--- src/rtl/uart_tx_buffered.sv ---
// Buffered UART transmitter: byte FIFO feeding an 8N1/8E1/8O1 framer.
// LSB first, idle high, zero idle gap between queued frames.
module uart_tx_buffered #(
    parameter int CLK_DIV    = 384,
    parameter int FIFO_DEPTH = 16,
    parameter int PARITY_EN  = 0,
    parameter int PARITY_ODD = 0,
    parameter int STOP_BITS  = 1
) (
    input  logic                          clk,
    input  logic                          rst_n,
    input  logic [7:0]                    wr_data,
    input  logic                          wr_en,
    output logic                          full,
    output logic                          empty,
    output logic [$clog2(FIFO_DEPTH):0]   level,
    output logic                          overflow,
    input  logic                          ovf_clr,
    output logic                          busy,
    output logic                          tx
);

    localparam int AW = $clog2(FIFO_DEPTH);

    localparam logic [2:0] IDLE   = 3'd0;
    localparam logic [2:0] START  = 3'd1;
    localparam logic [2:0] DATA   = 3'd2;
    localparam logic [2:0] PARITY = 3'd3;
    localparam logic [2:0] STOP   = 3'd4;

    localparam logic [15:0] CNT_MAX  = 16'(CLK_DIV - 1);
    localparam logic [AW:0] DEPTH    = (AW + 1)'(FIFO_DEPTH);
    localparam logic [2:0]  LAST_STP = 3'(STOP_BITS - 1);
    localparam logic        ODD      = 1'(PARITY_ODD);

    logic [7:0]    mem [FIFO_DEPTH];
    logic [AW-1:0] wr_ptr;
    logic [AW-1:0] rd_ptr;
    logic [AW:0]   level_nxt;
    logic [2:0]    state;
    logic [15:0]   cnt;
    logic [2:0]    bit_idx;
    logic [7:0]    shift;
    logic          par;
    logic          push;
    logic          pop;
    logic          bit_end;
    logic          last_stop;
    logic          line;

    assign push      = wr_en & ~full;
    assign bit_end   = (cnt == CNT_MAX);
    assign last_stop = (bit_idx == LAST_STP);
    assign busy      = (state != IDLE) | ~empty;

    // Pop when the framer can take a new byte: from idle, or on the final stop cycle
    always_comb begin
        pop = 1'b0;
        if (!empty) begin
            if (state == IDLE)
                pop = 1'b1;
            else if (state == STOP && bit_end && last_stop)
                pop = 1'b1;
        end
    end

    // Occupancy after this cycle's push/pop
    always_comb begin
        level_nxt = level;
        if (push && !pop)
            level_nxt = level + (AW + 1)'(1);
        else if (!push && pop)
            level_nxt = level - (AW + 1)'(1);
    end

    // Line level for the current state; registered into tx below
    always_comb begin
        line = 1'b1;
        unique case (state)
            START:   line = 1'b0;
            DATA:    line = shift[0];
            PARITY:  line = par;
            default: line = 1'b1;
        endcase
    end

    // FIFO storage; contents need no reset, pointers and level gate validity
    always_ff @(posedge clk) begin
        if (push)
            mem[wr_ptr] <= wr_data;
    end

    // FIFO pointers, level and registered flags
    always_ff @(posedge clk or negedge rst_n) begin
        if (!rst_n) begin
            wr_ptr <= '0;
            rd_ptr <= '0;
            level  <= '0;
            full   <= 1'b0;
            empty  <= 1'b1;
        end else begin
            if (push)
                wr_ptr <= wr_ptr + AW'(1);
            if (pop)
                rd_ptr <= rd_ptr + AW'(1);
            level <= level_nxt;
            full  <= (level_nxt == DEPTH);
            empty <= (level_nxt == '0);
        end
    end

    // Sticky overflow; a new drop wins over a clear in the same cycle
    always_ff @(posedge clk or negedge rst_n) begin
        if (!rst_n)
            overflow <= 1'b0;
        else if (wr_en && full)
            overflow <= 1'b1;
        else if (ovf_clr)
            overflow <= 1'b0;
    end

    // Framing state machine with per-bit baud counter
    always_ff @(posedge clk or negedge rst_n) begin
        if (!rst_n) begin
            state   <= IDLE;
            cnt     <= '0;
            bit_idx <= '0;
            shift   <= '0;
            par     <= 1'b0;
            tx      <= 1'b1;
        end else begin
            tx  <= line;
            cnt <= bit_end ? '0 : cnt + 16'd1;
            unique case (state)
                IDLE: begin
                    cnt <= '0;
                    if (pop) begin
                        shift <= mem[rd_ptr];
                        par   <= (^mem[rd_ptr]) ^ ODD;
                        state <= START;
                    end
                end
                START: begin
                    if (bit_end) begin
                        bit_idx <= '0;
                        state   <= DATA;
                    end
                end
                DATA: begin
                    if (bit_end) begin
                        shift   <= shift >> 1;
                        bit_idx <= bit_idx + 3'd1;
                        if (bit_idx == 3'd7) begin
                            bit_idx <= '0;
                            state   <= (PARITY_EN != 0) ? PARITY : STOP;
                        end
                    end
                end
                PARITY: begin
                    if (bit_end) begin
                        bit_idx <= '0;
                        state   <= STOP;
                    end
                end
                STOP: begin
                    if (bit_end) begin
                        bit_idx <= bit_idx + 3'd1;
                        if (last_stop) begin
                            bit_idx <= '0;
                            if (pop) begin
                                shift <= mem[rd_ptr];
                                par   <= (^mem[rd_ptr]) ^ ODD;
                                state <= START;
                            end else begin
                                state <= IDLE;
                            end
                        end
                    end
                end
                default: state <= IDLE;
            endcase
        end
    end

endmodule

--- config.mk ---
export PLATFORM = ihp-sg13g2
export DESIGN_NAME = uart_tx_buffered
export DESIGN_NICKNAME = d
export VERILOG_FILES = /design/src/rtl/uart_tx_buffered.sv
export SDC_FILE = /design/constraint.sdc
export NUM_CORES = 1
export LEC_CHECK = 0
export BUFFER_PORTS_ARGS = -buffer_cell sg13g2_buf_2
export CAP_MARGIN = 20
export CORE_MARGIN = 17
export CORE_UTILIZATION = 50
export DETAILED_ROUTE_END_ITERATION = 7
export PLACE_DENSITY = 0.66
export SETUP_SLACK_MARGIN = 0.2
export SLEW_MARGIN = 15
export SYNTH_ARGS = -nofsm -noshare
export SYNTH_HDL_FRONTEND = slang
export SYNTH_SLANG_ARGS = --single-unit
--- constraint.sdc ---
create_clock -name clk -period 2 [get_ports clk]
set_clock_uncertainty 0.1 [all_clocks]
set_input_delay 0.1 -clock clk [delete_from_list [all_inputs] [get_ports clk]]
set_output_delay 0.1 -clock clk [all_outputs]
set_load 0.02 [all_outputs]
Word-level counts from Yosys, hierarchy flattened --
Memories as Yosys holds them, arrays and structs flattened. Index checks and enable logic that the tools add are counted.
Cells by class: reductions and logical operators 21, bitwise operators 4, equality and inequality tests 15, add/sub/neg operators 6, mux-type cells 36
Operators with widths (number):
- $mux 3 | 12
- $mux 16 | 2
- $mux 8 | 4
- $pmux 8 s3 | 1
- $add 16x1->16 const B | 1
- $eq 16x9->1 const B | 1
- $pmux 3 s5 | 1
- $ne 2x2->1 const B | 7
- $mux 1 | 11
- $mux 5 | 2
- $pmux 3 s3 | 1
- $reduce_bool 3->1 | 3
- $add 4x1->4 const B | 2
- $reduce_and 4->1 | 2
- $reduce_xor 8->1 | 1
- $reduce_and 7->1 | 1
- $eq 3x2->1 const B | 2
- $eq 3x3->1 const B | 2
- $logic_not 3->1 | 2
- $add 5x1->5 const B | 1
- $eq 5x5->1 const B | 1
- $logic_and 1x1->1 | 5
- $logic_not 5->1 | 1
- $sub 5x1->5 const B | 1
- 12 further kinds | 15
Word-level totals: logic and storage cells 95, register bits 48, RAM bits 128, output and inout port bits 10, bits of input ports 12, memories kept 1
Memories:
- mem | depth 16, bits a word 8, read ports 1, clocked after Yosys merged registers in 0, write ports 1, RTL line 36 | logic [7:0] mem [FIFO_DEPTH];

Longest topological paths before layout --
Gate-level depths: netlist (run 1).
word-level depth 10, gate-level depth with buffers 10, mapped depth without buffers 7

Least setup slack after synthesis (run 1) --
OpenSTA, ideal clock, no wires.
path type reg-to-reg, start register rd_ptr[0], end register par, setup time 0.128 ns, buffers on the path 3, arrival 1.267 ns, slack 0.506 ns, cell stages (with the launch flop) 10, cells stage by stage dfrbpq_1 -> buf_8 -> buf_16 -> buf_4 -> mux4_1 -> a221oi_1 -> xor2_1 -> xnor2_1 -> xnor2_1 -> a21oi_1
Between the ends: longest elaborated chain between the ends 6
RTL lines:
- from (decl) | RTL line 38 | logic [AW-1:0] rd_ptr;
- from (signal assigned) | RTL line 105 | rd_ptr <= rd_ptr + AW'(1);
- $mem_v2 16x8 *
- $reduce_xor 8->1 * | RTL line 139, 172
- $mux 1 * | RTL line 137, 170
- $mux 1 | RTL line 168 | if (last_stop) begin
- $mux 1 | RTL line 166 | if (bit_end) begin
- $pmux 1 s2 * | RTL line 134 | unique case (state)
- to (signal assigned) | RTL line 139 | par <= (^mem[rd_ptr]) ^ ODD;
- to (signal assigned) | RTL line 172 | par <= (^mem[rd_ptr]) ^ ODD;
- to (decl) | RTL line 44 | logic par;
Mark *: on every way between the ends. The rest lies on a longest branch, timed or not. The select of a mux whose other input is x is not followed. A chain may end at the register's enable or synchronous reset.

Worst setup path after layout (run 1) --
Ends and elaborated chain as after synthesis.

==> results of run 1 <==
-- logic make-up after synthesis --
family          Yosys count
compound gates           46
xor+xnor                 33
buf+inv                  71
flops                   176
mux                     176
other cells               1
simple gates            155
-- through the flow --
stage / std cells / power (W) / worst slack [ps] / instance area, um^2
4_1_cts: 892 / 0.01264 / 202.3 / 18290
6_report: 892 / 0.01259 / 287.5 / 18300
5_1_grt: 892 / 0.01305 / 194.3 / 18300
3_3_place_gp: 816 / 0.009025 / 251.2 / 16510
3_5_place_dp: 816 / 0.009070 / 211.9 / 16510
2_1_floorplan: 785 / 0.008471 / 505.8 / 16300
-- per-layer routing --
metal | vias up | share of wire (%) | wire length [um] | track usage, %
Metal1 | 2831 | - | - | -
Metal2 | 2534 | 55 | 14210 | 20.63
Metal3 | 72 | 44 | 11390 | 12.66
Metal4 | 0 | 1.6 | 407 | 0
Metal5 | - | 0 | 0 | 0
-- layout make-up --
| cell class | instances | area (um^2) | area share (%) |
|---|---|---|---|
| clock buffers | 49 | 1504 | 8.219 |
| clock inverters | 16 | 87.09 | 0.4759 |
| inverters | 10 | 54.43 | 0.2974 |
| multi-input cells | 410 | 6131 | 33.50 |
| flip-flops and latches | 176 | 8622 | 47.11 |
| tie cells | 128 | 929.0 | 5.076 |
| repair buffers | 103 | 972.5 | 5.314 |
-- sequential cells by signal (all words and copies together), names as in the netlist, 3 cells and up --
register / cells
rd_ptr: 4
mem: 128
state: 3
level: 5
cnt: 16
wr_ptr: 4
shift: 8
bit_idx: 3
-- cells in the final DEF, fill, tap and decap left out, drive strengths merged, types with 14 or more instances in the layout --
cell    Yosys  routed
a22oi      14      14
buf        61     141
dfrbpq    176     176
inv        10      26
mux2      144     144
mux4       32      32
nand2      33      33
nand3      23      23
nor2       46      46
o21ai      14      14
tiehi       1     128
xnor2      22      22
-- worst reg2reg max path, stage by stage, from the launching register on --
cell and delay, ps:
dfrbpq_1 190, buf_4 130, buf_2 190, mux4_1 270, a22oi_1 80, nand3_1 170, xor2_1 150, xnor2_1 120
xnor2_1 110, a21oi_1 80
-- report_power, final --
part,switching [W],total (W),internal (W)
combinational,0.000702,0.00194,0.00124
sequential,0.000546,0.00712,0.00657
clock,0.00114,0.00353,0.00240
total,0.00238,0.0126,0.0102
-- timing repair --
action / CTS / global route
resized for setup: 0 / 4
endpoints found under the setup margin: 0 / 10
setup buffers: 0 / 0
hold buffers: 11 / 0
endpoints found under the hold margin: 51 / 0
-- cell usage after synthesis, drive strengths merged --
cell,number
a21o,5
a21oi,12
a221oi,1
a22oi,14
and2,6
and3,3
and4,2
buf,61
dfrbpq,176
inv,10
mux2,144
mux4,32
nand2,33
nand2b,7
nand3,23
nand4,6
nor2,46
nor2b,10
nor3,12
nor4,3
o21ai,14
or2,2
or3,1
or4,1
tiehi,1
xnor2,22
xor2,11
-- final timing paths --
| kind | start | end | slack (ps) | cells past startpoint |
|---|---|---|---|---|
| setup / recovery | rd_ptr[0] | par | 290 | 9 |
| setup reg to reg | rd_ptr[0] | par | 290 | 9 |
| hold reg to reg | shift[7] | shift[7] | 190 | 2 |
| hold / removal | wr_data[3] | mem[15][3] | 30 | 3 |
| max in group asynchronous | rst_n | overflow | 1010 | 4 |
| min in group asynchronous | rst_n | bit_idx[2] | 240 | 2 |
==> results.md, run 1 <==
* Status: finished, violations left
* Failing checks: fanout limit
* Crit path kind: reg2reg
* Layout area overhead at 19.04%
* CTS root buf: buf_8
* Post-DP HPWL at 19,250 um
* Gp weighted congestion at 0.4735
* XOR/XNOR Fraction of Synth Area at 3.116%
* DR DRC count at 0
* CP top delay family: XOR/XNOR gates
* Grt total ovfl at 0
* Leak at 843.1 nW
* CP max stage cell: mux4_1
* Worst-path fanout max at 8
* RSZ-0062 raised after global routing: true
* Vias per cell at 6.095
* Num CTS Buffers at 49
* Total number of vias at approximately 5,400
* Seq cells post-synth at 176
* WHS at 26.24 ps
* I/O pin count at 22
* Vias in the first global route at 5,724
* Slowest stage delay, CP at 270 ps
* Die Y at 209.3 um
* Setup TNS at 0 ps
* Synth area leader: dfrbpq_1
* GRT Overall Usage at ~8.1%
* Minimum clock period at 1712 ps
* Worst EP arrival at between 1500 and 2000 ps
* Synth Area per Inst at 23.36 um^2
* First-pass GRT wire length at ~41,000 um
* Compound-Gate Fraction of Synth Area at 3.101%
* Wire length per cell at 29.16 um
* Worst-Skew Late Latency at roughly 370 ps
* CP Cell Sequence: buf_4 > buf_2 > mux4_1 > a22oi_1 > nand3_1 > xor2_1 > xnor2_1 > xnor2_1 > a21oi_1
* VDD IR max at 11.95 mV
* Worst Max-Slew Pin Slew at 482.4 ps
* Most common cell on crit path: xnor2_1
* Row count at 45
* Pins Over Slew Limit at 0
* Drt initial violations at between 300 and 400
* Fin crit share at 85.62%
* Die Wd at 209.3 um
* Top-area cell type share of the netlist area at 56.09%
* Drt pass-1 iters at 4
* Fraction of the mapped netlist area in simple logic gates at under 10%
* Final setup viols at 0
* Fillers at about 1,400
* F_max at 583.9 MHz
* Buffers added on ports at 21
* Final wirelength at 26,010 um
* Crit path required time at 2150 ps
* Crit path buf inv count at 2
* Type of origin of the critical path: register
* Routed Antenna Nets at 0
* Syn. warnings at 1
* Share of post-route cells with drive strength above 1 at around a tenth
* Clock sink count at 176
* Final core occ at 61.58%
* TAP cells at 0
* Critical Path End Type: register
* Area of the mapped netlist at 15,370 um^2
* Largest net degree at the start of global routing at 17
* Largest family of logic cells by synthesized area: multiplexers
* Ant. Diodes at 0
* Relative max-transition margin at 80.76%
* Max cap viols at 0
* H-tree Lvls at 5
* Core ar. at 29,720 um^2
* Power per cell area at a little under 700 nW/um^2
* Mux contribution to synthesized area at 24.93%
* Post-synth cell types at 36
* Longest Clk Path Bufs at 3
* Initial antenna violation count at 0
* Max-fanout violation count at 1
* Die ar. at 43,830 um^2
* Initial core utilization at 51.73%
* Sequential fraction of the synthesis area at about 56%
* Hold Crit Class: in2reg
* Nets at 890
* CTS tree: done
* Final Hold Vio Count at 0
* CTS clk-pin slew, worst paths at 30 ps
* Mapped Cells at around 660
* Area contributors post-synth: dfrbpq_1 56%, mux2_1 17%, mux4_1 7.9%
Note: power is estimated with default switching activity, not from simulation.
==> run 2, diff against run 1 <==
Clock period 2 ns to 1.75 ns, I/O delays scaled along.
==> run 2 against run 1 <==
The flow still finishes with violations (fanout limit); worst hold slack improved by 1.3 ps; register-to-register slack lost 120 ps; global-route usage down 0.059 points; critical path depth unchanged; setup slack got worse by 120 ps; core utilization rose by 1.2 points; sequential share of layout area is 0.82 points lower; critical path type unchanged; maximum frequency is 8.4% higher; count of clock-buffer cells in the layout unchanged; final cell count increased by 3.3%; via count increased by 2.0%; clock power is 14% higher.
==> results.md, run 2 (same netlist as run 1, synthesis figures left out) <==
* Metal4 wire len at 478 um (was 407 um)
* Core ar. at 29,720 um^2 (unchanged)
* I/O pin count at 22 (unchanged)
* Worst Max-Slew Pin Slew at 294.9 ps (was 482.4 ps)
* WL Metal2 at 14,400 um (was 14,210 um)
* CTS tree: done (unchanged)
* CP Cell Sequence: buf_8 > mux2_1 > mux4_1 > a221oi_1 > buf_2 > xor2_1 > xnor2_1 > xnor2_1 > a21oi_1 (was buf_4 > buf_2 > mux4_1 > a22oi_1 > nand3_1 > xor2_1 > xnor2_1 > xnor2_1 > a21oi_1)
* Buffers added on ports at 21 (unchanged)
* Layout area overhead at 21.30% (was 19.04%)
* Die ar. at 43,830 um^2 (unchanged)
* H-tree Lvls at 5 (unchanged)
* Vias in the first global route at 5,901 (was 5,724)
* TAP cells at 0 (unchanged)
* Die Y at 209.3 um (unchanged)
* Clock power frac at 28.0% (was 28.1%)
* Internal power at 0.01171 W (was 0.01021 W)
* Final wirelength at 26,020 um (was 26,010 um)
* Final setup viols at 0 (unchanged)
* Relative max-transition margin at 88.24% (was 80.76%)
* Status: finished, violations left (unchanged)
* VDD IR max at 16.28 mV (was 11.95 mV)
* Drt pass-1 iters at 4 (unchanged)
* Final Hold Vio Count at 0 (unchanged)
* Initial core utilization at 51.73% (unchanged)
* Psw at 0.002737 W (was 0.002383 W)
* Critical Path End Type: register (unchanged)
* Wire length on Metal3 at 11,140 um (was 11,390 um)
* DR DRC count at 0 (unchanged)
* Fillers at 1,382 (was 1,428)
* Power per cell area at 774.5 nW/um^2 (was 688.0 nW/um^2)
* Ant. Diodes at 0 (unchanged)
* Setup TNS at 0 ps (unchanged)
* CTS clk-pin slew, worst paths at 30 ps (about the same)
* Leak at 833.6 nW (was 843.1 nW)
* Fin crit share at 90.30% (was 85.62%)
* WHS at 27.59 ps (was 26.24 ps)
* Nets at 919 (was 890)
* Type of origin of the critical path: register (unchanged)
* Hold Crit Class: in2async (was in2reg)
* Most flop-heavy register: mem (unchanged)
* Top Registers: mem: 128 flops, cnt: 16 flops, shift: 8 flops (unchanged)
* Commonest non-fill, non-tap cell in the layout: dfrbpq_1 (unchanged)
* Worst-Skew Late Latency at 370 ps (about the same)
* CTS root buf: buf_8 (unchanged)
* Crit path kind: reg2reg (unchanged)
* GRT Overall Usage at 8.038% (was 8.097%)
* Crit path buf inv count at 2 (unchanged)
* Sw frac at 18.95% (was 18.92%)
* Clock sink count at 176 (unchanged)
* Total number of vias at 5,546 (was 5,437)
* Slowest stage delay, CP at 210 ps (was 270 ps)
* Initial antenna violation count at 0 (unchanged)
* Wire length per cell at 28.25 um (was 29.16 um)
* Largest net degree at the start of global routing at 17 (unchanged)
* Most frequent cells in the layout: 170 x dfrbpq_1, 144 x mux2_1, 128 x tiehi, 70 x buf_1, 44 x nor2_1 (was 176 x dfrbpq_1, 144 x mux2_1, 128 x tiehi, 56 x buf_1, 42 x nor2_1)
* Minimum clock period at 1580 ps (was 1712 ps)
* Longest Clk Path Bufs at 3 (unchanged)
* Die Wd at 209.3 um (unchanged)
* Worst-path fanout max at 8 (unchanged)
* Pins Over Slew Limit at 0 (unchanged)
* Vias per cell at 6.022 (was 6.095)
* Row count at 45 (unchanged)
* Sequential Power Share at 56.2% (was 56.5%)
* RSZ-0062 raised after global routing: true (unchanged)
* Num CTS Buffers at 49 (unchanged)
* CP top delay family: multiplexers (was XOR/XNOR gates)
* Post-DP HPWL at 19,130 um (was 19,250 um)
* Most common cell on crit path: xnor2_1 (unchanged)
* Worst EP arrival at 1730 ps (was 1860 ps)
* First-pass GRT wire length at 40,870 um (was 40,660 um)
* F_max at 632.8 MHz (was 583.9 MHz)
* Max FFs per register at 128 (unchanged)
* Max cap viols at 0 (unchanged)
* Failing checks: fanout limit (unchanged)
* Crit path required time at 1900 ps (was 2150 ps)
* Drt initial violations at 220 (was 308)
* Max-fanout violation count at 1 (unchanged)
* Grt total ovfl at 0 (unchanged)
* Comb power frac at 15.9% (was 15.4%)
* Routed Antenna Nets at 0 (unchanged)
* Gp weighted congestion at 0.4682 (was 0.4735)
* Share of post-route cells with drive strength above 1 at 12.81% (was 10.54%)
* CP max stage cell: dfrbpq_2 (was mux4_1)
==> run 2: per-layer routing <==
layer,vias up,track usage [%],share of wire (%)
Metal2,2579,20.79,55
Metal1,2885,-,-
Metal4,0,0,1.8
Metal5,-,0,0
Metal3,82,12.33,43
==> run 2: worst reg2reg max path: cells and delay by family (launching register included) <==
family / cells / stage delay, ps
xor+xnor: 3 / 340
buf+inv: 2 / 220
compound gates: 2 / 230
flops: 1 / 210
mux: 2 / 360
==> run 2: cell type report <==
cell class              count  area [um^2]  share of cell area (%)
clock buffers              49         1504                   8.066
clock inverters            16        87.09                  0.4670
inverters                  10        54.43                  0.2919
multi-input cells         410         6154                   33.00
flip-flops and latches    176         8633                   46.29
tie cells                 128        929.0                   4.982
repair buffers            132         1286                   6.898
==> run 2: metrics by stage <==
| step | instance area [um^2] | cells | total power [W] | util [%] | worst slack, ps |
|---|---|---|---|---|---|
| final | 18650 | 921 | 0.01444 | 62.75 | 169.7 |
| after global routing | 18650 | 921 | 0.01498 | 62.75 | 84.71 |
| after CTS | 18510 | 913 | 0.01449 | 62.28 | 145.7 |
| after detailed placement | 16700 | 835 | 0.01038 | 56.18 | 31.05 |
| after global placement | 16700 | 835 | 0.01032 | 56.18 | 53.86 |
| after floorplan | 16300 | 785 | 0.009681 | - | 255.8 |
==> run 2: repair_timing <==
action,CTS,global route
setup buffers,2,8
endpoints found under the hold margin,65,0
pin swaps,2,11
resized for setup,5,18
endpoints found under the setup margin,4,68
hold buffers,11,0
==> run 2: worst paths after layout <==
path | from | to | slack [ps] | cells past startpoint
worst max register to register | rd_ptr[0] | par | 170 | 9
worst min register to register | level[3] | level[3] | 200 | 1
worst min-delay path | rst_n | cnt[0] | 30 | 2
worst max-delay path | rd_ptr[0] | par | 170 | 9
min in group clk | wr_data[7] | mem[10][7] | 190 | 3
max in group asynchronous | rst_n | level[4] | 1200 | 3
==> run 2: power by group through the flow <==
stage	clock network [W]	logic, W	registers [W]
CTS	0.00409	0.00227	0.00812
floorplan	0	0.00176	0.00792
global route	0.00427	0.00248	0.00823
global placement	0	0.00217	0.00814
finish	0.00404	0.00229	0.00811
detailed placement	0	0.00222	0.00816
